This design was run with modified .lib files in place of the original ASAP7 PDK's. Gate delays, capacitances and power were changed (see the excerpt below), so these are not the results of the original ASAP7. The PDK's .lef, .gds and wire RC files are unchanged.

===== src/rtl/freq_key_entry.sv =====
// freq_key_entry
//   Button-driven producer of the 9-bit frequency control word shown on the
//   7-segment display (display value = keyin/16). Two raw active-low keys
//   are synchronised, debounced, and stepped through an IDLE/HOLD/REPEAT/LOCK
//   FSM that gives a single step on press, then auto-repeat while held.
//   The word saturates at 0 and MAX_CODE and never wraps.
//
// Ports
//   clk         in   system clock, rising edge
//   rst_n       in   asynchronous active-low reset
//   key_up_n    in   raw up button, active-low, asynchronous to clk
//   key_down_n  in   raw down button, active-low, asynchronous to clk
//   keyin       out  [8:0] frequency control word, registered
//   changed     out  one-cycle pulse in the cycle keyin takes a new value

// Per-key synchroniser + debouncer.
//   clk, rst_n  clock / async active-low reset
//   key_n_i     raw active-low key
//   pressed_o   debounced pressed state (1 = pressed)
module freq_key_debounce #(
  parameter int unsigned CYCLES = 4,
  parameter int unsigned W      = 2
) (
  input  logic clk,
  input  logic rst_n,
  input  logic key_n_i,
  output logic pressed_o
);

  localparam logic [W-1:0] LAST = W'(CYCLES - 1);

  logic         sync1_q, sync2_q;
  logic         db_q, db_d;
  logic [W-1:0] cnt_q, cnt_d;
  logic         press;

  assign press = ~sync2_q;

  // Any sample that agrees with the accepted level restarts the count,
  // so a bounce shorter than CYCLES samples is never accepted.
  always_comb begin
    db_d  = db_q;
    cnt_d = '0;
    if (press != db_q) begin
      if (cnt_q == LAST) begin
        db_d  = press;
        cnt_d = '0;
      end else begin
        cnt_d = cnt_q + W'(1);
      end
    end
  end

  always_ff @(posedge clk or negedge rst_n) begin
    if (!rst_n) begin
      sync1_q <= 1'b1;
      sync2_q <= 1'b1;
      db_q    <= 1'b0;
      cnt_q   <= '0;
    end else begin
      sync1_q <= key_n_i;
      sync2_q <= sync1_q;
      db_q    <= db_d;
      cnt_q   <= cnt_d;
    end
  end

  assign pressed_o = db_q;

endmodule

module freq_key_entry #(
  parameter int unsigned DEBOUNCE_CYCLES = 20000,
  parameter int unsigned REPEAT_DELAY    = 10000000,
  parameter int unsigned REPEAT_PERIOD   = 2500000,
  parameter int unsigned STEP            = 16,
  parameter int unsigned MAX_CODE        = 496,
  parameter int unsigned INIT_CODE       = 0
) (
  input  logic       clk,
  input  logic       rst_n,
  input  logic       key_up_n,
  input  logic       key_down_n,
  output logic [8:0] keyin,
  output logic       changed
);

  localparam int unsigned NUM_KEYS = 2;
  localparam int unsigned DB_W  = (DEBOUNCE_CYCLES > 1) ? $clog2(DEBOUNCE_CYCLES) : 1;
  localparam int unsigned T_MAX = (REPEAT_DELAY > REPEAT_PERIOD) ? REPEAT_DELAY : REPEAT_PERIOD;
  localparam int unsigned TW    = (T_MAX > 1) ? $clog2(T_MAX) : 1;

  localparam logic [TW-1:0] DELAY_LAST  = TW'(REPEAT_DELAY - 1);
  localparam logic [TW-1:0] PERIOD_LAST = TW'(REPEAT_PERIOD - 1);
  localparam logic [9:0]    STEP10      = 10'(STEP);
  localparam logic [9:0]    MAX10       = 10'(MAX_CODE);

  typedef enum logic [1:0] {IDLE, HOLD, REPEAT, LOCK} state_e;

  // Key index 0 = up, 1 = down.
  logic [NUM_KEYS-1:0] key_n, pressed;
  assign key_n = {key_down_n, key_up_n};

  genvar g;
  generate
    for (g = 0; g < NUM_KEYS; g++) begin : g_key
      freq_key_debounce #(.CYCLES(DEBOUNCE_CYCLES), .W(DB_W)) u_db (
        .clk       (clk),
        .rst_n     (rst_n),
        .key_n_i   (key_n[g]),
        .pressed_o (pressed[g])
      );
    end
  endgenerate

  logic up, dn;
  assign up = pressed[0];
  assign dn = pressed[1];

  state_e        state_q, state_d;
  logic          dir_q, dir_d;     // 1 = stepping up
  logic [TW-1:0] timer_q, timer_d;
  logic [8:0]    keyin_q, keyin_d;
  logic          changed_q, changed_d;

  logic       step, step_up, held, other;
  logic [9:0] cur, sum, up_val, dn_val, nxt;

  // Held/other are relative to the direction latched when the hold began.
  assign held  = dir_q ? up : dn;
  assign other = dir_q ? dn : up;

  always_comb begin
    state_d = state_q;
    dir_d   = dir_q;
    timer_d = timer_q;
    step    = 1'b0;
    step_up = dir_q;
    unique case (state_q)
      IDLE: begin
        if (up && dn) begin
          state_d = LOCK;
        end else if (up || dn) begin
          step    = 1'b1;
          step_up = up;
          dir_d   = up;
          timer_d = '0;
          state_d = HOLD;
        end
      end
      HOLD: begin
        if (!held)                      state_d = IDLE;
        else if (other)                 state_d = LOCK;
        else if (timer_q == DELAY_LAST) begin
          step    = 1'b1;
          timer_d = '0;
          state_d = REPEAT;
        end else                        timer_d = timer_q + TW'(1);
      end
      REPEAT: begin
        if (!held)                       state_d = IDLE;
        else if (other)                  state_d = LOCK;
        else if (timer_q == PERIOD_LAST) begin
          step    = 1'b1;
          timer_d = '0;
        end else                         timer_d = timer_q + TW'(1);
      end
      LOCK: begin
        if (!up && !dn) state_d = IDLE;
      end
      default: state_d = IDLE;
    endcase
  end

  // Saturating step in 10 bits so the up sum cannot wrap before clamping.
  assign cur    = {1'b0, keyin_q};
  assign sum    = cur + STEP10;
  assign up_val = (sum > MAX10) ? MAX10 : sum;
  assign dn_val = (cur < STEP10) ? 10'd0 : (cur - STEP10);
  assign nxt    = step_up ? up_val : dn_val;

  always_comb begin
    keyin_d   = keyin_q;
    changed_d = 1'b0;
    if (step) begin
      keyin_d   = nxt[8:0];
      changed_d = (nxt[8:0] != keyin_q);
    end
  end

  always_ff @(posedge clk or negedge rst_n) begin
    if (!rst_n) begin
      state_q   <= IDLE;
      dir_q     <= 1'b1;
      timer_q   <= '0;
      keyin_q   <= 9'(INIT_CODE);
      changed_q <= 1'b0;
    end else begin
      state_q   <= state_d;
      dir_q     <= dir_d;
      timer_q   <= timer_d;
      keyin_q   <= keyin_d;
      changed_q <= changed_d;
    end
  end

  assign keyin   = keyin_q;
  assign changed = changed_q;

endmodule

===== config.mk =====
export PLATFORM = asap7
export DESIGN_NAME = freq_key_entry
export DESIGN_NICKNAME = d
export VERILOG_FILES = /design/src/rtl/freq_key_entry.sv
export SDC_FILE = /design/constraint.sdc
export NUM_CORES = 1
export LEC_CHECK = 0
export BUFFER_PORTS_ARGS = -buffer_cell BUFx3_ASAP7_75t_R
export CELL_PAD_IN_SITES_DETAIL_PLACEMENT = 1
export CELL_PAD_IN_SITES_GLOBAL_PLACEMENT = 2
export CORE_MARGIN = 0.5
export CORE_UTILIZATION = 45
export CORNER = TC
export CTS_BUF_LIST = BUFx2_ASAP7_75t_R
export CTS_CLUSTER_SIZE = 30
export DETAILED_ROUTE_END_ITERATION = 10
export PLACE_DENSITY = 0.87
export SETUP_SLACK_MARGIN = 40.0
export SKIP_CTS_REPAIR_TIMING = 1
export SLEW_MARGIN = 10
export SYNTH_ARGS = -nofsm -noshare
export SYNTH_HDL_FRONTEND = slang
export SYNTH_SLANG_ARGS = --single-unit
export TC_NLDM_LIB_FILES = /design/modified/asap7sc7p5t_AO_RVT_TT_nldm_211120.lib /design/modified/asap7sc7p5t_INVBUF_RVT_TT_nldm_220122.lib /design/modified/asap7sc7p5t_OA_RVT_TT_nldm_211120.lib /design/modified/asap7sc7p5t_SIMPLE_RVT_TT_nldm_211120.lib /design/modified/asap7sc7p5t_SEQ_RVT_TT_nldm_220123.lib
export TNS_END_PERCENT = 20

===== constraint.sdc =====
# times in ps, capacitances in fF
create_clock -name clk -period 720 [get_ports clk]
set_input_delay 108 -clock clk [delete_from_list [all_inputs] [get_ports clk]]
set_output_delay 108 -clock clk [all_outputs]
set_load 1 [all_outputs]

===== asap7_excerpts/config.mk =====
# Excerpt of asap7/config.mk
# The design's config.mk overrides what is set with ?=.
export DONT_USE_CELLS          = *x1p*_ASAP7* *xp*_ASAP7*
export DONT_USE_CELLS          += SDF* ICG*
export MIN_ROUTING_LAYER       ?= M2
export MIN_CLK_ROUTING_LAYER   ?= M4
export MAX_ROUTING_LAYER       ?= M7

===== asap7_excerpts/tech.lef =====
# Excerpt of asap7/lef/asap7_tech_1x_201209.lef
LAYER M1
  TYPE ROUTING ;
  DIRECTION VERTICAL ;
  PITCH 0.036 ;
  WIDTH 0.018 ;
END M1
LAYER M2
  TYPE ROUTING ;
  DIRECTION HORIZONTAL ;
  WIDTH 0.018 ;
  PITCH 0.045 0.036 ;
END M2
LAYER M3
  TYPE ROUTING ;
  DIRECTION VERTICAL ;
  PITCH 0.036 ;
  WIDTH 0.018 ;
END M3
LAYER M4
  TYPE ROUTING ;
  DIRECTION HORIZONTAL ;
  PITCH 0.048 ;
  WIDTH 0.024 ;
END M4
LAYER M5
  TYPE ROUTING ;
  DIRECTION VERTICAL ;
  PITCH 0.048 ;
  WIDTH 0.024 ;
END M5
LAYER M6
  TYPE ROUTING ;
  DIRECTION HORIZONTAL ;
  PITCH 0.064 ;
  WIDTH 0.032 ;
END M6
LAYER M7
  TYPE ROUTING ;
  DIRECTION VERTICAL ;
  PITCH 0.064 ;
  WIDTH 0.032 ;
  TYPE ROUTING ;
  DIRECTION VERTICAL ;
END M7
# Excerpt of asap7/lef/asap7sc7p5t_28_R_1x_220121a.lef
SITE asap7sc7p5t
  CLASS CORE ;
  SIZE 0.054 BY 0.270 ;
END asap7sc7p5t

===== asap7_excerpts/setRC.tcl =====
# Excerpt of asap7/setRC.tcl
# kohm/um and fF/um, for estimates until the routed wires are extracted.
set_layer_rc -layer M2 -resistance 4.62311E-02 -capacitance 1.84542E-01
set_layer_rc -layer M3 -resistance 3.63251E-02 -capacitance 1.53955E-01
set_layer_rc -layer M4 -resistance 2.03083E-02 -capacitance 1.89434E-01
set_layer_rc -layer M5 -resistance 1.93005E-02 -capacitance 1.71593E-01
set_layer_rc -layer M6 -resistance 1.18619E-02 -capacitance 1.76146E-01
set_layer_rc -layer M7 -resistance 1.25311E-02 -capacitance 1.47030E-01
set_wire_rc -signal -resistance 3.23151E-02 -capacitance 1.73323E-01
set_wire_rc -clock -resistance 5.13971E-02 -capacitance 1.44549E-01

===== asap7_excerpts/modified/cells.lib =====
/* Modified .lib (not the original ASAP7 values) */
/* Excerpt of the modified library that the flow read. It holds, for a selection of cell families,
   the type with the most instances after synthesis of the first run. It also covers part of the
   worst setup path after layout of the first run. Delay tables are given for some arcs of that
   path, cut to the rows and columns near its slews and loads. Where several tables fit an arc's
   edges, the slowest sets its delay; tables that set no delay on this path are left out. Further
   tables are examples, with their first few index points only. Units and nominal conditions, the
   same in each file, are given once. Other cells, attributes and tables are omitted. */
/* /design/modified/asap7sc7p5t_AO_RVT_TT_nldm_211120.lib (modified) */
library (asap7sc7p5t_AO_RVT_TT_nldm_211120) {
  delay_model : table_lookup;
  capacitive_load_unit (1,ff);
  leakage_power_unit : "1pW";
  time_unit : "1ps";
  voltage_unit : "1V";
  nom_voltage : 0.7;
  lu_table_template (delay_template_7x7_x1) {
    variable_1 : input_net_transition;
    variable_2 : total_output_net_capacitance;
  }
  cell (AO21x1_ASAP7_75t_R) {
    area : 0.08748;
    leakage_power () {
      value : 58.2398;
    }
    pin (Y) {
      direction : output;
      function : "(A1 * A2) + (B)";
      max_capacitance : 46.08;
      timing () {
        related_pin : "A1";
        timing_sense : positive_unate;
        timing_type : combinational;
        cell_rise (delay_template_7x7_x1) {
          index_1 ("10, 20, 40");
          index_2 ("23.04, 46.08");
          values ( \
            "88.7403, 164.029", \
            "90.4725, 165.76", \
            "93.3368, 168.622" \
          );
        }
      }
    }
    pin (A1) {
      direction : input;
      capacitance : 0.528224;
    }
    pin (A2) {
      direction : input;
      capacitance : 0.541519;
    }
    pin (B) {
      direction : input;
      capacitance : 0.5422;
    }
  }
}
/* /design/modified/asap7sc7p5t_INVBUF_RVT_TT_nldm_220122.lib (modified) */
library (asap7sc7p5t_INVBUF_RVT_TT_nldm_211120) {
  lu_table_template (delay_template_7x7_x1) {
    variable_1 : input_net_transition;
    variable_2 : total_output_net_capacitance;
  }
  cell (BUFx2_ASAP7_75t_R) {
    area : 0.0729;
    leakage_power () {
      value : 113.234;
    }
    pin (Y) {
      direction : output;
      function : "A";
      max_capacitance : 92.16;
      timing () {
        related_pin : "A";
        timing_sense : positive_unate;
        timing_type : combinational;
        cell_rise (delay_template_7x7_x1) {
          index_1 ("5, 10, 20");
          index_2 ("1.44, 2.88");
          values ( \
            "13.5399, 16.1908", \
            "14.9612, 17.5564", \
            "17.5441, 20.1569" \
          );
        }
      }
    }
    pin (A) {
      direction : input;
      capacitance : 0.411395;
    }
  }
  cell (INVx1_ASAP7_75t_R) {
    area : 0.04374;
    leakage_power () {
      value : 31.2069;
    }
    pin (Y) {
      direction : output;
      function : "!A";
      max_capacitance : 46.08;
      timing () {
        related_pin : "A";
        timing_sense : negative_unate;
        timing_type : combinational;
        cell_rise (delay_template_7x7_x1) {
          index_1 ("5, 10");
          index_2 ("0.72, 1.44, 2.88");
          values ( \
            "3.66079, 5.21586, 8.25502", \
            "4.61066, 6.15643, 9.17584" \
          );
        }
      }
    }
    pin (A) {
      direction : input;
      capacitance : 0.483544;
    }
  }
}
/* /design/modified/asap7sc7p5t_OA_RVT_TT_nldm_211120.lib (modified) */
library (asap7sc7p5t_OA_RVT_TT_nldm_211120) {
  lu_table_template (delay_template_7x7_x1) {
    variable_1 : input_net_transition;
    variable_2 : total_output_net_capacitance;
  }
  power_lut_template (power_template_7x7_x1) {
    variable_1 : input_transition_time;
    variable_2 : total_output_net_capacitance;
  }
  cell (OAI21x1_ASAP7_75t_R) {
    area : 0.11664;
    leakage_power () {
      value : 74.2451;
    }
    pin (Y) {
      direction : output;
      function : "(!A1 * !A2) + (!B)";
      max_capacitance : 46.08;
      timing () {
        related_pin : "A1";
        timing_sense : negative_unate;
        timing_type : combinational;
        cell_rise (delay_template_7x7_x1) {
          index_1 ("5, 10, 20");
          index_2 ("0.72, 1.44, 2.88");
          values ( \
            "7.23212, 9.22698, 13.186", \
            "8.29402, 10.3089, 14.2929", \
            "10.4966, 12.6161, 16.614" \
          );
        }
      }
      internal_power () {
        related_pin : "B";
        when : "(!A1 * A2)";
        rise_power (power_template_7x7_x1) {
          index_1 ("5, 10, 20");
          index_2 ("0.72, 1.44, 2.88");
          values ( \
            "0.21421, 0.216511, 0.220208", \
            "0.207971, 0.212137, 0.213652", \
            "0.205259, 0.206477, 0.211281" \
          );
        }
      }
    }
    pin (A1) {
      direction : input;
      capacitance : 0.990036;
    }
    pin (A2) {
      direction : input;
      capacitance : 0.847722;
    }
    pin (B) {
      direction : input;
      capacitance : 1.11311;
    }
  }
}
/* /design/modified/asap7sc7p5t_SIMPLE_RVT_TT_nldm_211120.lib (modified) */
library (asap7sc7p5t_SIMPLE_RVT_TT_nldm_211120) {
  lu_table_template (delay_template_7x7_x1) {
    variable_1 : input_net_transition;
    variable_2 : total_output_net_capacitance;
  }
  power_lut_template (power_template_7x7_x1) {
    variable_1 : input_transition_time;
    variable_2 : total_output_net_capacitance;
  }
  cell (AND3x1_ASAP7_75t_R) {
    area : 0.08748;
    leakage_power () {
      value : 62.4712;
    }
    pin (Y) {
      direction : output;
      function : "(A * B * C)";
      max_capacitance : 46.08;
      timing () {
        related_pin : "A";
        timing_sense : positive_unate;
        timing_type : combinational;
        cell_rise (delay_template_7x7_x1) {
          index_1 ("5, 10, 20");
          index_2 ("0.72, 1.44");
          values ( \
            "10.7326, 12.5859", \
            "11.3675, 13.2441", \
            "12.7719, 14.5945" \
          );
        }
      }
      internal_power () {
        related_pin : "C";
        rise_power (power_template_7x7_x1) {
          index_1 ("5, 10");
          index_2 ("0.72, 1.44");
          values ( \
            "0.0567284, 0.059203", \
            "0.0548629, 0.0572241" \
          );
        }
      }
    }
    pin (A) {
      direction : input;
      capacitance : 0.536677;
    }
    pin (B) {
      direction : input;
      capacitance : 0.503244;
    }
    pin (C) {
      direction : input;
      capacitance : 0.502584;
    }
  }
  cell (MAJx2_ASAP7_75t_R) {
    area : 0.13122;
    leakage_power () {
      value : 88.4885;
    }
    pin (Y) {
      direction : output;
      function : "(A * B) + (A * C) + (B * C)";
      max_capacitance : 92.16;
      timing () {
        related_pin : "A";
        timing_sense : positive_unate;
        timing_type : combinational;
        cell_rise (delay_template_7x7_x1) {
          index_1 ("5, 10, 20");
          index_2 ("1.44, 2.88");
          values ( \
            "17.8813, 21.0543", \
            "19.0985, 22.2652", \
            "21.7676, 24.9219" \
          );
        }
      }
    }
    pin (A) {
      direction : input;
      capacitance : 0.561761;
    }
    pin (B) {
      direction : input;
      capacitance : 1.06005;
    }
    pin (C) {
      direction : input;
      capacitance : 0.901469;
    }
  }
  cell (NAND2x1_ASAP7_75t_R) {
    area : 0.08748;
    leakage_power () {
      value : 57.4784;
    }
    pin (Y) {
      direction : output;
      function : "(!A) + (!B)";
      max_capacitance : 46.08;
      timing () {
        related_pin : "B";
        timing_sense : negative_unate;
        timing_type : combinational;
        cell_rise (delay_template_7x7_x1) {
          index_1 ("5, 10, 20");
          index_2 ("1.44, 2.88, 5.76");
          values ( \
            "10.1047, 15.2628, 25.366", \
            "11.5884, 16.7572, 26.9211", \
            "14.7663, 19.9333, 30.0524" \
          );
        }
      }
    }
    pin (A) {
      direction : input;
      capacitance : 1.00999;
    }
    pin (B) {
      direction : input;
      capacitance : 1.01014;
    }
  }
  cell (NOR2x1_ASAP7_75t_R) {
    area : 0.08748;
    leakage_power () {
      value : 43.4933;
    }
    pin (Y) {
      direction : output;
      function : "(!A * !B)";
      max_capacitance : 46.08;
      timing () {
        related_pin : "A";
        timing_sense : negative_unate;
        timing_type : combinational;
        cell_fall (delay_template_7x7_x1) {
          index_1 ("80, 160, 320");
          index_2 ("0.72, 1.44");
          values ( \
            "15.9162, 19.1155", \
            "21.5119, 25.9015", \
            "29.4588, 35.3412" \
          );
        }
      }
    }
    pin (A) {
      direction : input;
      capacitance : 0.86117;
    }
    pin (B) {
      direction : input;
      capacitance : 0.874775;
    }
  }
  cell (OR3x1_ASAP7_75t_R) {
    area : 0.08748;
    leakage_power () {
      value : 75.0777;
    }
    pin (Y) {
      direction : output;
      function : "(A) + (B) + (C)";
      max_capacitance : 46.08;
      timing () {
        related_pin : "A";
        timing_sense : positive_unate;
        timing_type : combinational;
        cell_rise (delay_template_7x7_x1) {
          index_1 ("5, 10");
          index_2 ("0.72, 1.44, 2.88");
          values ( \
            "8.51501, 10.4736, 14.1956", \
            "9.58746, 11.5423, 15.2703" \
          );
        }
      }
    }
    pin (A) {
      direction : input;
      capacitance : 0.532358;
    }
    pin (B) {
      direction : input;
      capacitance : 0.497756;
    }
    pin (C) {
      direction : input;
      capacitance : 0.498013;
    }
  }
  cell (TIEHIx1_ASAP7_75t_R) {
    area : 0.04374;
    leakage_power () {
      value : 0.412112;
    }
    pin (H) {
      direction : output;
      function : "1";
    }
  }
  cell (XOR2x2_ASAP7_75t_R) {
    area : 0.16038;
    leakage_power () {
      value : 93.3251;
    }
    pin (Y) {
      direction : output;
      function : "(A * !B) + (!A * B)";
      max_capacitance : 92.16;
      timing () {
        related_pin : "A";
        timing_sense : positive_unate;
        timing_type : combinational;
        when : "!B";
        cell_fall (delay_template_7x7_x1) {
          index_1 ("40, 80");
          index_2 ("1.44, 2.88");
          values ( \
            "26.1024, 28.6328", \
            "33.1006, 35.7538" \
          );
        }
      }
    }
    pin (A) {
      direction : input;
      capacitance : 0.948462;
    }
    pin (B) {
      direction : input;
      capacitance : 1.00119;
    }
  }
}
/* /design/modified/asap7sc7p5t_SEQ_RVT_TT_nldm_220123.lib (modified) */
library (asap7sc7p5t_SEQ_RVT_TT_nldm_220123) {
  lu_table_template (delay_template_7x7) {
    variable_1 : input_net_transition;
    variable_2 : total_output_net_capacitance;
  }
  power_lut_template (passive_power_template_7x1) {
    variable_1 : input_transition_time;
  }
  cell (DFFASRHQNx1_ASAP7_75t_R) {
    area : 0.37908;
    leakage_power () {
      value : 161.591;
    }
    pin (QN) {
      direction : output;
      function : "IQN";
      max_capacitance : 46.08;
      timing () {
        related_pin : "CLK";
        timing_sense : non_unate;
        timing_type : rising_edge;
        cell_fall (delay_template_7x7) {
          index_1 ("20, 40, 80");
          index_2 ("2.88, 5.76, 11.52");
          values ( \
            "66.5217, 78.8787, 98.7703", \
            "71.736, 84.0966, 104.002", \
            "79.2991, 91.6632, 111.572" \
          );
        }
      }
    }
    pin (CLK) {
      direction : input;
      capacitance : 0.379577;
      internal_power () {
        when : "(!D * !RESETN * !SETN * !QN)";
        rise_power (passive_power_template_7x1) {
          index_1 ("5, 10, 20");
          values ( \
            "0.130837, 0.129413, 0.127022" \
          );
        }
      }
    }
    pin (D) {
      direction : input;
      capacitance : 0.460577;
    }
    pin (RESETN) {
      direction : input;
      capacitance : 0.606628;
    }
    pin (SETN) {
      direction : input;
      capacitance : 0.885149;
    }
    ff (IQN,IQNN) {
      clear : "!SETN";
      clocked_on : "CLK";
      next_state : "!D";
      preset : "!RESETN";
    }
  }
}

Results with the modified .lib:
== Word-level counts from Yosys, hierarchy flattened ==
Index checks and enable logic that the tools add are counted.

* Output and inout port bits: 10
* Logic and storage cells: 93
* Flip-flop bits (word level): 73
* Bits of input ports: 4

* Add/subtract/negate cells: 5
* Magnitude comparators: 2
* Eq/ne operators: 20
* Reductions and logical operators: 11
* Multiplexer cells: 40
* Bitwise logic cells: 2

{| class="wikitable"
|+ Operators with widths
! kind !! number
|-
| 24-bit 2-to-1 mux || 8
|-
| 24-bit case mux with 3 select lines || 1
|-
| 15-bit 2-to-1 mux || 4
|-
| 15-bit by 1-bit adder with 15-bit output, second input constant || 2
|-
| 15-bit equality test, second input constant || 2
|-
| 9-bit 2-to-1 mux || 3
|-
| 24-bit by 1-bit adder with 24-bit output, second input constant || 1
|-
| 24-bit by 22-bit equality test with 1-bit output, second input constant || 1
|-
| 24-bit equality test, second input constant || 1
|-
| 2-bit 2-to-1 mux || 8
|-
| 1-bit 2-to-1 mux || 14
|-
| 2-bit != test, second input constant || 7
|-
| 9-bit by 5-bit adder with 10-bit output, second input constant || 1
|-
| 10-bit by 9-bit > comparator with 1-bit output, second input constant || 1
|-
| 9-bit by 5-bit less-than comparator with 1-bit output, second input constant || 1
|-
| 9-bit != test || 1
|-
| 9-bit by 5-bit subtractor with 9-bit output, second input constant || 1
|-
| 2-bit case mux with 4 select lines || 1
|-
| 7-bit AND reduction || 1
|-
| 3-bit != test, second input constant || 2
|-
| 2-bit equality test, second input constant || 2
|-
| 4-bit != test, second input constant || 1
|-
| 2-bit AND reduction || 2
|-
| 4-bit AND reduction || 1
|-
| 9 further kinds || 13
|}

== Longest topological paths before layout ==
Gate-level depths: netlist of the first run.

* Depth in word-level cells: 7
* Mapped depth: 10
* Mapped depth without buffers: 7

== Modules after synthesis ==
A second synthesis of the first run with hierarchy kept.

* Cells, all modules: 412
* Area, all modules: 61.003 um2

{| class="wikitable"
|+ Modules (own cells, without submodules)
! module !! seq. area each (um2) !! times used !! area each (um2) !! cells an instance
|-
| freq_key_entry || 14.026 || 1 || 36.275 || 260
|-
| freq_key_debounce || 6.823 || 2 || 12.364 || 76
|}

== Least setup slack after synthesis of the first run ==
No wires, ideal clock.

* Kind: reg-to-reg
* From: reg g_key[1].u_db.cnt_q[0]
* To: reg g_key[1].u_db.cnt_q[14]
* Required time: 703.5 ps
* Data arrival time: 229.6 ps
* Stages on the path, launching flop included: 7
* Setup slack: 473.8 ps
* Setup time: 16.5 ps
* Cells stage by stage: DFFASRHQNx1 OR5x1 OR4x1 OR4x1 OR4x1 XOR2x2 AND2x2

* Word-level cells in the longest chain between the ends: 3
* Elaborated cells between the ends (all ways): 4
* Classes of those cells: add/sub (1); eq/ne (1); mux (2)

{| class="wikitable"
|+ RTL lines
! item !! line !! text
|-
| start, declared || 34 || <nowiki>logic [W-1:0] cnt_q, cnt_d;</nowiki>
|-
| start signal, assigned || 64 || <nowiki>cnt_q <= cnt_d;</nowiki>
|-
| 15-bit by 1-bit adder with 15-bit output / 15-bit equality test (equally long branches) || 49, 45 ||
|-
| 15-bit 2-to-1 mux * || 45 || <nowiki>if (cnt_q == LAST) begin</nowiki>
|-
| 15-bit 2-to-1 mux * || 44 || <nowiki>if (press != db_q) begin</nowiki>
|-
| via g_key[1].u_db.cnt_d[14] || 34 ||
|}

Mark *: on every way through the listed nets, which the timed path passes. The rest lies on a longest branch.
A chain may end at the register's enable or synchronous reset.

== Final worst setup path of the first run ==
* From: reg g_key[1].u_db.db_q
* To: reg timer_q[16]

* Word-level cells in the longest chain between the ends: 3
* Elaborated cells between the ends (all ways): 11
* Classes of those cells: eq/ne (6); mux (2); reduce/logical (3)

{| class="wikitable"
|+ RTL lines
! item !! line !! text
|-
| start, declared || 33 || <nowiki>logic db_q, db_d;</nowiki>
|-
| start signal, assigned || 58 || <nowiki>db_q <= 1'b0;</nowiki>
|-
| start signal, assigned || 63 || <nowiki>db_q <= db_d;</nowiki>
|-
| 1-bit 2-to-1 mux (tied with other cells) || 131 || <nowiki>assign other = dir_q ? dn : up;</nowiki>
|-
| 2-bit != test (no line) || -- ||
|-
| 7-bit AND reduction (no line) * || -- ||
|-
| end signal, assigned || 201 || <nowiki>timer_q <= timer_d;</nowiki>
|-
| end, declared || 122 || <nowiki>logic [TW-1:0] timer_q, timer_d;</nowiki>
|}

Mark *: on every way between the ends. The rest lies on a longest branch, timed or not.

== Cells and area after synthesis of the first run, for the excerpt's cell types ==
{| class="wikitable"
|+ Cells by type
! cell !! number !! total area (um2)
|-
| DFFASRHQNx1 || 73 || 27.673
|-
| AND3x1 || 37 || 3.237
|-
| OR3x1 || 33 || 2.887
|-
| INVx1 || 33 || 1.443
|-
| OAI21x1 || 30 || 3.499
|-
| NAND2x1 || 27 || 2.362
|-
| BUFx2 || 17 || 1.239
|-
| XOR2x2 || 10 || 1.604
|-
| AO21x1 || 10 || 0.875
|-
| NOR2x1 || 4 || 0.350
|-
| MAJx2 || 1 || 0.131
|-
| TIEHIx1 || 1 || 0.044
|-
| other types (22) || 135 || 15.017
|-
| total || 411 || 60.361
|}

== Slew, load and delay along the final worst setup path of the first run ==
With extracted wires. A load is pins plus wire; the timer also models wire resistance, so a delay can differ from the table's value at that load.

* Kind: reg-to-reg
* Clock arrival at the launching flip-flop: 46.3 ps

{| class="wikitable"
|+ Arcs
! cell !! timing arc !! transitions !! input wire delay (ps) !! slew at the input (ps) !! load capacitance (fF) !! arc delay (ps) !! arrival at the output (ps)
|-
| DFFASRHQNx1 || CLK to QN || rise to fall || 0.0 || 24.4 || 7.53 || 85.8 || 132.1
|-
| XOR2x2 || A to Y || fall to fall || 0.7 || 64.9 || 1.10 || 29.8 || 162.6
|-
| NAND2x1 || B to Y || fall to rise || 0.1 || 8.4 || 3.14 || 17.1 || 179.7
|-
| AO21x1 || A1 to Y || rise to rise || 0.2 || 30.5 || 30.67 || 109.4 || 289.3
|-
| NOR2x1 || A to Y || rise to fall || 14.5 || 247.2 || 0.97 || 27.6 || 331.5
|-
| AOI221x1 || B1 to Y || fall to rise || 0.1 || 29.9 || 0.56 || 14.5 || 346.1
|}

* Data arrival time: 346.2 ps
* Required time: 749.9 ps
* Setup slack: 403.8 ps

Results with the modified .lib:
==> impl_metrics.toml, run 1 <==
[run_status]
status = "finished, final reports clean"

[global_routing]
grt_pass1_vias = 3790
grt_pass1_wl_um = 1730
grt_remaining_overflow = 0
grt_use_total = 0.0826
grt_max_degree = 74

[routing]
vias = 3888
drt_iter0_drc = 79
drcViolationCount = 0
avgRoutedWirePerCell_um = 1.80
postRouteAntennaNets = 0
drt-total-wl_um = 1010
first_pass_iters = 3
viasPerCell = 6.89

[layout]
fin_area_um2 = 65.4
nNetsFinal = 479
layout-drive-gt1-share = 0.217
antenna_cells = 0
ff_latch_area_um2 = 27.7
multi_input_area_um2 = 28.2
fillerInstances = 868
syn2layout_area_growth_pct = 8.31

[worst_setup_path]
cp-end-kind = "flip-flop"
path_buf_inv = 0
cp_cell_sequence = "XOR2x2 -> NAND2x1 -> AO21x1 -> NOR2x1 -> AOI221x1"
required_ps = 750
cp_slowest_stage_delay_ps = 109
cp_slowest_cell = "AO21x1"
critical_path.top_delay_family = "compound AO/OA/AOI/OAI gates"
worstPathArrival_ps = 346
cp-start-kind = "flip-flop"
cp_max_fo = 36
worstSetupPathType = "flip-flop to flip-flop"

[timing]
max_freq_mhz = 3160
maxSlewHeadroom = 0.227
fin_worst_skew_ps = 4.44
fin_crit_sh = 0.439
hold_violations = 0
worst_pin_slew_ps = 247
rsz0062_at_grt = "false"
setup_viol = 0
min_period_ps = 316
drv_slew = 0
worst_slack_ps = 404
fin_tns_setup_ps = 0

[clock_tree]
clock_latency_ps = 47
cts.sinks = 73
numCtsBuffers = 9
path_clk_slew_ps = 24
cts-htree-levels = 3
cts-root-buf = "BUFx2"
cts.path.max_buffers = 2
cts_tree = "done"

[place]
place_area_um2 = 64.2
dpl.hpwl_um = 692
io_buffers = 13
dp_slack_ps = 408
routabilityCongestion = 0.527

[floorplanning]
io_pins = 14
start_util = 0.463
die_w_um = 12.6
die-area_um2 = 158
die_y_um = 12.6
num_rows = 42
coreArea_um2 = 130

[yosys]
netlist.area_leader.share = 0.458
synth_warnings = 1
synthesis.area_um2 = 60.4
seq_area_frac_synth = 0.458
synth_area_per_cell_um2 = 0.147
synthTopCellsByArea = "DFFASRHQNx1 46%, OAI21x1 5.8%, AND3x1 5.4%"
ys_seq_elements = 73
synthCells = 411
synth_top_cell_by_area = "DFFASRHQNx1"
yosysUniqueCellTypes = 34

[power_and_ir_drop]
ir_worst_vdd_mv = 0.556
total_power_uw = 88.7
p_per_area_nw_per_um2 = 1360
leakagePower_uw = 0.0282

[worst_hold_path]
min_path_type = "flip-flop to flip-flop"

[run]
drv_cap = 0
layout by cell type, fill, tap and decap left out, drive strengths merged:
master      n
DFFASRHQN  73
TIEHI      73
INV        39
AND3       37
OR3        33
OAI21      30
NAND2      29
BUF        24
AND2       21
OR4        19
OR2        18
XOR2       10
AO21       10
AOI21       9
OA211       9
OR5         6
AND4        6
OA21        6
XNOR2       4
NOR2        4
AO221       4
AND5        3
AOI211      3
AO32        2
OA31        2
AOI22       2
AO31        1
MAJ         1
AOI221      1
AO22        1
power by group:
part	switching [uW]	internal (uW)	total (uW)
Sequential	1.20	33.4	34.6
Combinational	5.64	1.19	6.86
Clock	37.0	10.3	47.2
Total	43.8	44.9	88.7
final timing paths:
check	from	to	slack, ps	cells after the start
setup / recovery	g_key[1].u_db.pressed_o	timer_q[16]	404	5
setup reg to reg	g_key[1].u_db.pressed_o	timer_q[16]	404	5
min in group asynchronous	rst_n	g_key[0].u_db.cnt_q[10]	71	1
max in group asynchronous	rst_n	dir_q	552	1
hold reg to reg	g_key[1].u_db.sync1_q	g_key[1].u_db.sync2_q	36	1
hold / removal	g_key[1].u_db.sync1_q	g_key[1].u_db.sync2_q	36	1
cell usage after synthesis:
| cell | count |
|---|---|
| AND4x1 | 6 |
| OR4x1 | 19 |
| AO32x1 | 2 |
| XNOR2x2 | 4 |
| AOI221x1 | 1 |
| NAND2x1 | 27 |
| OA21x2 | 6 |
| INVx2 | 1 |
| MAJx2 | 1 |
| TIEHIx1 | 1 |
| AO22x1 | 1 |
| AOI22x1 | 2 |
| OR5x1 | 6 |
| XOR2x2 | 10 |
| BUFx3 | 9 |
| INVx1 | 33 |
| AOI211x1 | 3 |
| OR2x2 | 18 |
| AND3x1 | 37 |
| AO221x1 | 4 |
| NAND2x2 | 2 |
| OA211x2 | 9 |
| BUFx6f | 6 |
| AO31x2 | 1 |
| OAI21x1 | 30 |
| NOR2x1 | 4 |
| AOI21x1 | 9 |
| AO21x1 | 10 |
| BUFx2 | 17 |
| DFFASRHQNx1 | 73 |
| AND2x2 | 21 |
| AND5x1 | 3 |
| OA31x2 | 2 |
| OR3x1 | 33 |
through the flow:
stage	cells	util	hold WS, ps
2_1_floorplan	483	-	38.0
3_3_place_gp	548	0.492	38.5
4_1_cts	564	0.501	36.6
3_5_place_dp	548	0.492	38.5
5_1_grt	564	0.501	38.3
6_report	564	0.501	36.0
cells by family after synthesis:
kind of cell	synth area share
adder cells (fa/ha/maj)	0.00217
XOR/XNOR	0.0372
buffers and inverters	0.0729
AO/OA/AOI/OAI	0.161
other	0.000725
AND/OR/NAND/NOR	0.267
flip-flops	0.458
flip-flops by register name, indices dropped and copies added (netlist names):
register / flops
changed: 1
dir_q: 1
g_key.u_db.cnt_q: 30
g_key.u_db.pressed_o: 2
g_key.u_db.sync1_q: 2
g_key.u_db.sync2_q: 2
keyin: 9
state_q: 2
timer_q: 24
routing by layer:
metal,vias to the layer above,GRT usage,wire length (um)
M1,1484,-,-
M2,2284,0.197,440
M5,0,0.0299,23
M4,20,0.0164,38
M3,100,0.163,512
M6,0,0,0
M7,-,0,0
worst reg2reg max path, delay by kind of cell (launching register included):
family / cells / stage delay (ps)
DFF: 1 / 86
and+or+nand+nor: 2 / 59
AOI/OAI and AO/OA: 2 / 124
xor gates and xnor gates: 1 / 30
final cells by class:
cell class,count,share of cell area
sequential,73,0.423
multi-input combinational,271,0.432
tie,73,0.0488
timing repair buffer,13,0.0174
tap,84,0.0375
inverter,34,0.0230
clock buffer,11,0.0123
clock inverter,5,0.00580
(Power assumes the default switching activity.)
==> inputs of run 2 (changes only) <==
--- a/config.mk
+++ b/config.mk
@@ -5,16 +5,17 @@
 export SDC_FILE = /design/constraint.sdc
 export NUM_CORES = 1
 export LEC_CHECK = 0
+export ABC_AREA = 1
 export BUFFER_PORTS_ARGS = -buffer_cell BUFx3_ASAP7_75t_R
 export CELL_PAD_IN_SITES_DETAIL_PLACEMENT = 1
 export CELL_PAD_IN_SITES_GLOBAL_PLACEMENT = 2
 export CORE_MARGIN = 0.5
-export CORE_UTILIZATION = 45
+export CORE_UTILIZATION = 43
 export CORNER = TC
 export CTS_BUF_LIST = BUFx2_ASAP7_75t_R
 export CTS_CLUSTER_SIZE = 30
 export DETAILED_ROUTE_END_ITERATION = 10
-export PLACE_DENSITY = 0.87
+export PLACE_DENSITY = 0.86
 export SETUP_SLACK_MARGIN = 40.0
 export SKIP_CTS_REPAIR_TIMING = 1
 export SLEW_MARGIN = 10
==> constraint.sdc (replaced) <==
# times in ps, capacitances in fF
create_clock -name clk -period 294 [get_ports clk]
set_input_delay 44.1 -clock clk [delete_from_list [all_inputs] [get_ports clk]]
set_output_delay 44.1 -clock clk [all_outputs]
set_load 1 [all_outputs]
Results with the modified .lib:
==> run 2 against run 1 <==
Die area increased by 15%. Synthesized area increased by 11%. Critical path type unchanged. Sequential power increased by 140%. Critical path depth increased by 3. Highest routed layer unchanged. Cell count increased by 26%. Non-clock buffer count increased by 9.
==> impl_metrics.toml, run 2 <==
[yosys]
synth_flop_cell = "DFFASRHQNx1"
synth_warnings = 1
synth_area_per_cell_um2 = 0.129
synthCells = 518
synthesis.area_um2 = 66.9
ys_async_sr_fraction = 1.00
synth_top_cell_by_area = "DFFASRHQNx1"
synthMostInstantiatedCell = "INVx1"
synth_common_cells = "118 x INVx1, 83 x AND3x1, 73 x DFFASRHQNx1"
seq_area_frac_synth = 0.414
synthTopCellsByArea = "DFFASRHQNx1 41%, AND3x1 11%, INVx1 7.7%"
ys_seq_elements = 73
netlist.area_leader.share = 0.414
yosysUniqueCellTypes = 31

[timing]
max_freq_mhz = 4180
fin_crit_sh = 0.815
fin_tns_setup_ps = 0
worst_pin_slew_ps = 116
fin_worst_skew_ps = 5.18
setup_viol = 0
maxSlewHeadroom = 0.636
drv_slew = 0
hold_violations = 0
hold_ws_ps = 4.68
min_period_ps = 240
worst_slack_ps = 54.5
rsz0062_at_grt = "false"

[layout]
nNetsFinal = 617
largest_reg_flops = 30
layout-drive-gt1-share = 0.211
syn2layout_area_growth_pct = 11.4
top_register = "g_key.u_db.cnt_q"
mostFrequentLayoutCell = "INVx1"
final_cell_mix = "118 x INVx1, 83 x AND3x1, 73 x DFFASRHQNx1, 73 x TIEHIx1, 54 x NOR2x1"
antenna_cells = 0

[global_routing]
grt_remaining_overflow = 0
grt_use_total = 0.0886
grt_pass1_wl_um = 2050
grt_pass1_vias = 4397
grt_max_degree = 45

[worst_setup_path]
cp_max_fo = 13
cp-end-kind = "flip-flop"
worstPathArrival_ps = 272
worstSetupPathType = "flip-flop to flip-flop"
worstRegToRegCells = 8
cp-start-kind = "flip-flop"
required_ps = 326

[clock_tree]
clock_latency_ps = 49
cts.sinks = 73
cts-htree-levels = 3
path_clk_slew_ps = 28
cts_tree = "done"
cts.path.max_buffers = 2
cts-root-buf = "BUFx2"
numCtsBuffers = 9

[power_and_ir_drop]
intPower_uw = 109
combPwrFrac = 0.092
p_switching_uw = 117
p_per_area_nw_per_um2 = 3020
ir_worst_vdd_mv = 1.22
p_clk_frac = 0.538
netSwitchingFraction = 0.517
p_seq_frac = 0.370
leakagePower_uw = 0.0340

[floorplanning]
io_pins = 14
num_rows = 46
start_util = 0.434
coreArea_um2 = 154
die_y_um = 13.5
die-area_um2 = 182
die_w_um = 13.5

[routing]
drt-total-wl_um = 1200
drt_iter0_drc = 78
postRouteAntennaNets = 0
dr_wl_m3_um = 644
viasPerCell = 6.21
wl_m4_um = 52
first_pass_iters = 3
dr.max_layer_used = "M5"
vias = 4402
drcViolationCount = 0
wl_m2_um = 482
avgRoutedWirePerCell_um = 1.69

[place]
routabilityCongestion = 0.560
dpl.hpwl_um = 913
io_buffers = 13
dp_slack_ps = 61.1

[run_status]
status = "finished, final reports clean"

[worst_hold_path]
min_path_type = "input pin to async pin"

[run]
drv_cap = 0
==> run 2: cell types whose count changed after synthesis, moves of 8 or more <==
cell	change
AND2x2	+17
AO21x1	+10
OR2x2	-18
OA211x2	-9
INVx1	+85
BUFx2	-13
AND3x1	+46
OR3x1	-31
OAI21x1	-13
OR4x1	-19
NOR2x1	+50
AND4x1	+8
NAND2x1	-13
OA21x2	+14
==> run 2: power groups by stage <==
stage	logic, uW	clock network (uW)	registers (uW)
2_1_floorplan	12.8	0	85.8
3_3_place_gp	19.3	0	86.0
3_5_place_dp	19.8	0	86.1
4_1_cts	19.8	126	83.4
5_1_grt	23.1	135	83.4
6_report	20.8	121	83.4
==> run 2: logic make-up (layout without fill, tap and decap cells) <==
| kind of cell | Yosys count | in the layout | synth area share |
|---|---|---|---|
| AOI/OAI and AO/OA | 73 | 73 | 0.117 |
| and+or+nand+nor | 231 | 231 | 0.344 |
| DFF | 73 | 73 | 0.414 |
| xor gates and xnor gates | 11 | 11 | 0.0264 |
| buffers and inverters | 129 | 156 | 0.0981 |
| other | 1 | 73 | 0.000654 |
==> run 2: worst paths after layout <==
check	endpoint	slack [ps]	from
min in group clk	g_key[1].u_db.sync1_q	14	key_down_n
worst max register to register	timer_q[20]	54	timer_q[9]
worst max-delay path	timer_q[20]	54	timer_q[9]
worst min-delay path	g_key[0].u_db.cnt_q[0]	5	rst_n
worst min register to register	g_key[1].u_db.sync2_q	36	g_key[1].u_db.sync1_q
max in group asynchronous	keyin[2]	211	rst_n
==> run 2: layout make-up <==
type / instances / area (um^2)
Clock inverter: 6 / 0.539
Inverter: 119 / 5.28
Fill cell: 1073 / 79.7
Sequential cell: 73 / 27.7
Multi-Input combinational cell: 315 / 32.6
Timing Repair Buffer: 22 / 1.91
Tie cell: 73 / 3.19
Clock buffer: 9 / 0.656
Tap cell: 92 / 2.68
==> run 2: critical path, cell delays in order (launching register included) <==
cell and delay (ps):
DFFASRHQNx1 71, NOR2x1 12, AND2x2 10, AND2x4 8, AND2x4 8, AOI21x1 32
NOR2x2 38, BUFx6f 29, NOR3x2 8
==> run 2: per-layer routing <==
metal	track usage	vias up
M7	0	-
M6	0	0
M5	0.0173	0
M4	0.0274	19
M3	0.190	120
M2	0.196	2514
M1	-	1749
==> run 2: through the flow <==
step           power [uW]  instances   util  area (um^2)
6_report              225        709  0.483         74.6
5_1_grt               241        709  0.483         74.6
2_1_floorplan        98.6        590      -         70.1
3_5_place_dp          106        689  0.473         73.0
3_3_place_gp          105        689  0.473         73.0
4_1_cts               229        704  0.481         74.2
==> inputs of run 3 (changes only) <==
--- a/config.mk
+++ b/config.mk
@@ -5,17 +5,17 @@
 export SDC_FILE = /design/constraint.sdc
 export NUM_CORES = 1
 export LEC_CHECK = 0
-export ABC_AREA = 1
+export ABC_AREA = 0
 export BUFFER_PORTS_ARGS = -buffer_cell BUFx3_ASAP7_75t_R
 export CELL_PAD_IN_SITES_DETAIL_PLACEMENT = 1
 export CELL_PAD_IN_SITES_GLOBAL_PLACEMENT = 2
 export CORE_MARGIN = 0.5
-export CORE_UTILIZATION = 43
+export CORE_UTILIZATION = 40
 export CORNER = TC
 export CTS_BUF_LIST = BUFx2_ASAP7_75t_R
 export CTS_CLUSTER_SIZE = 30
 export DETAILED_ROUTE_END_ITERATION = 10
-export PLACE_DENSITY = 0.86
+export PLACE_DENSITY = 0.82
 export SETUP_SLACK_MARGIN = 40.0
 export SKIP_CTS_REPAIR_TIMING = 1
 export SLEW_MARGIN = 10
==> constraint.sdc (replaced) <==
# times in ps, capacitances in fF
create_clock -name clk -period 210 [get_ports clk]
set_input_delay 31.5 -clock clk [delete_from_list [all_inputs] [get_ports clk]]
set_output_delay 31.5 -clock clk [all_outputs]
set_load 1 [all_outputs]
Results with the modified .lib:
==> run 3 against run 2 <==
Fmax up 11%. Utilization grew 4.1 points. Clock power rose by 54%. Cell count down 5.4%. The run now ends with setup timing unresolved. Worst setup slack got worse by 60 ps. Cell area rose by 4.3%. Critical path depth fell by 2. Total power up 48%. Global-route usage down 0.48 points. Via count is 2.2% higher. Critical path type unchanged.
==> impl_metrics.toml, run 3 (synthesized netlist as in run 1, its figures left out) <==
[layout]
mostFrequentLayoutCell = "BUFx3"
largest_reg_flops = 30
layout-drive-gt1-share = 0.380
finalNonFillerCells = 671
syn2layout_area_growth_pct = 28.9
top_register = "g_key.u_db.cnt_q"
antenna_cells = 0
nNetsFinal = 580
final_cell_mix = "80 x BUFx3, 73 x DFFASRHQNx1, 73 x TIEHIx1, 35 x AND3x1, 32 x OR3x1"
fin_area_um2 = 77.8

[routing]
first_pass_iters = 2
postRouteAntennaNets = 0
drt-total-wl_um = 1270
vias = 4497
drcViolationCount = 0
drt_iter0_drc = 81
viasPerCell = 6.70
avgRoutedWirePerCell_um = 1.90

[timing]
maxSlewHeadroom = 0.729
worst_pin_slew_ps = 86.8
hold_violations = 0
fin_worst_skew_ps = 5.11
worst_slack_ps = -5.02
drv_slew = 0
fin_crit_sh = 1.02
rsz0062_at_grt = "true"
min_period_ps = 215
max_freq_mhz = 4650
setup_viol = 16

[place]
dpl.hpwl_um = 856
routabilityCongestion = 0.546
place_area_um2 = 70.6
io_buffers = 13
dp.cells = 618

[run]
drv_cap = 0

[clock_tree]
clock_latency_ps = 49
cts.path.max_buffers = 2
path_clk_slew_ps = 31
cts-root-buf = "BUFx2"
numCtsBuffers = 9
cts.sinks = 73
cts_tree = "done"
cts-htree-levels = 3

[floorplanning]
die-area_um2 = 176
die_y_um = 13.3
start_util = 0.407
die_w_um = 13.3
io_pins = 14
coreArea_um2 = 148
num_rows = 45

[global_routing]
grt_use_total = 0.0839
grt_remaining_overflow = 0
grt_pass1_vias = 4109
grt_max_degree = 45
grt_pass1_wl_um = 1910

[worst_setup_path]
cp-end-kind = "flip-flop"
required_ps = 244
crit_top_cell = "OR4x1"
r2r_slack_ps = -5
cp_slowest_stage_delay_ps = 66
worstPathArrival_ps = 249
reg2reg_to = "timer_q[23]"
path_buf_inv = 0
worstRegToRegCells = 6
cp-start-kind = "flip-flop"
worstSetupPathType = "flip-flop to flip-flop"
critical_path.top_delay_family = "simple AND/OR/NAND/NOR gates"
cp_slowest_cell = "DFFASRHQNx1"
cp_cell_sequence = "OR4x1 -> OR3x1 -> OR5x1 -> OR4x1 -> OAI21x1 -> AND3x1"
rr_startpoint = "timer_q[9]"
cp_max_fo = 5

[run_status]
violations = "setup timing"
status = "finished with violations"

[worst_hold_path]
min_path_type = "input pin to async pin"

[power_and_ir_drop]
leakagePower_uw = 0.0496
p_per_area_nw_per_um2 = 4280
ir_worst_vdd_mv = 1.72
run 3: cell count changes in the layout (fill, tap and decap cells not counted), moves of 21 or more:
cell,delta
NOR2x1,-52
AND3x1,-48
INVx1,-91
OR3x1,+30
BUFx3,+64
AND2x2,-21
run 3: stage by stage:
stage	worst slack [ps]	power [uW]	TNS, ps	hold WS, ps	util
after floorplan	-25.0	136	-254	6.97	-
final	-5.02	333	-26.9	8.43	0.525
after global placement	3.69	148	0	33.1	0.476
after global routing	-10.5	355	-161	3.25	0.525
after CTS	-6.92	337	-33.2	-29.3	0.491
after detailed placement	0.835	148	0	33.2	0.476
run 3: how the worst max path moves through the flow:
| stage | slack, ps | endpoint | start | depth (start not counted) |
|---|---|---|---|---|
| 2_1_floorplan | -25 | g_key[1].u_db.cnt_q[14] | g_key[1].u_db.cnt_q[1] | 6 |
| 3_3_place_gp | 4 | keyin[8] | timer_q[20] | 6 |
| 3_5_place_dp | 0.8 | timer_q[1] | g_key[0].u_db.pressed_o | 7 |
| 4_1_cts | -7 | timer_q[23] | timer_q[9] | 6 |
| 5_1_grt | -10 | timer_q[23] | timer_q[9] | 6 |
| 6_report | -5 | timer_q[23] | timer_q[9] | 6 |
run 3: report_power, final:
part / switching [uW] / internal, uW / total [uW]
clock: 148 / 37.5 / 186
sequential: 2.13 / 114 / 117
combinational: 23.1 / 7.32 / 30.5
total: 174 / 159 / 333
run 3: tightest hold or removal path: stages:
cell and delay [ps]:
BUFx2 10, BUFx2 12, BUFx3 26
run 3: final cells by class:
class,count,area [um^2]
clock inverter,7,1.57
inverter,34,1.66
multi-input combinational,273,29.4
clock buffer,9,0.656
sequential,73,27.7
fill,1001,70.5
tap,90,2.62
timing repair buffer,112,11.0
tie,73,3.19
run 3: metal layers:
layer / wire length (um) / vias to the layer above / share of wire / track usage
M7: 0 / - / 0 / 0
M6: 0 / 0 / 0 / 0
M5: 26 / 0 / 0.020 / 0.0293
M4: 59 / 25 / 0.046 / 0.0166
M3: 693 / 167 / 0.54 / 0.175
M2: 492 / 2617 / 0.39 / 0.189
M1: - / 1688 / - / -
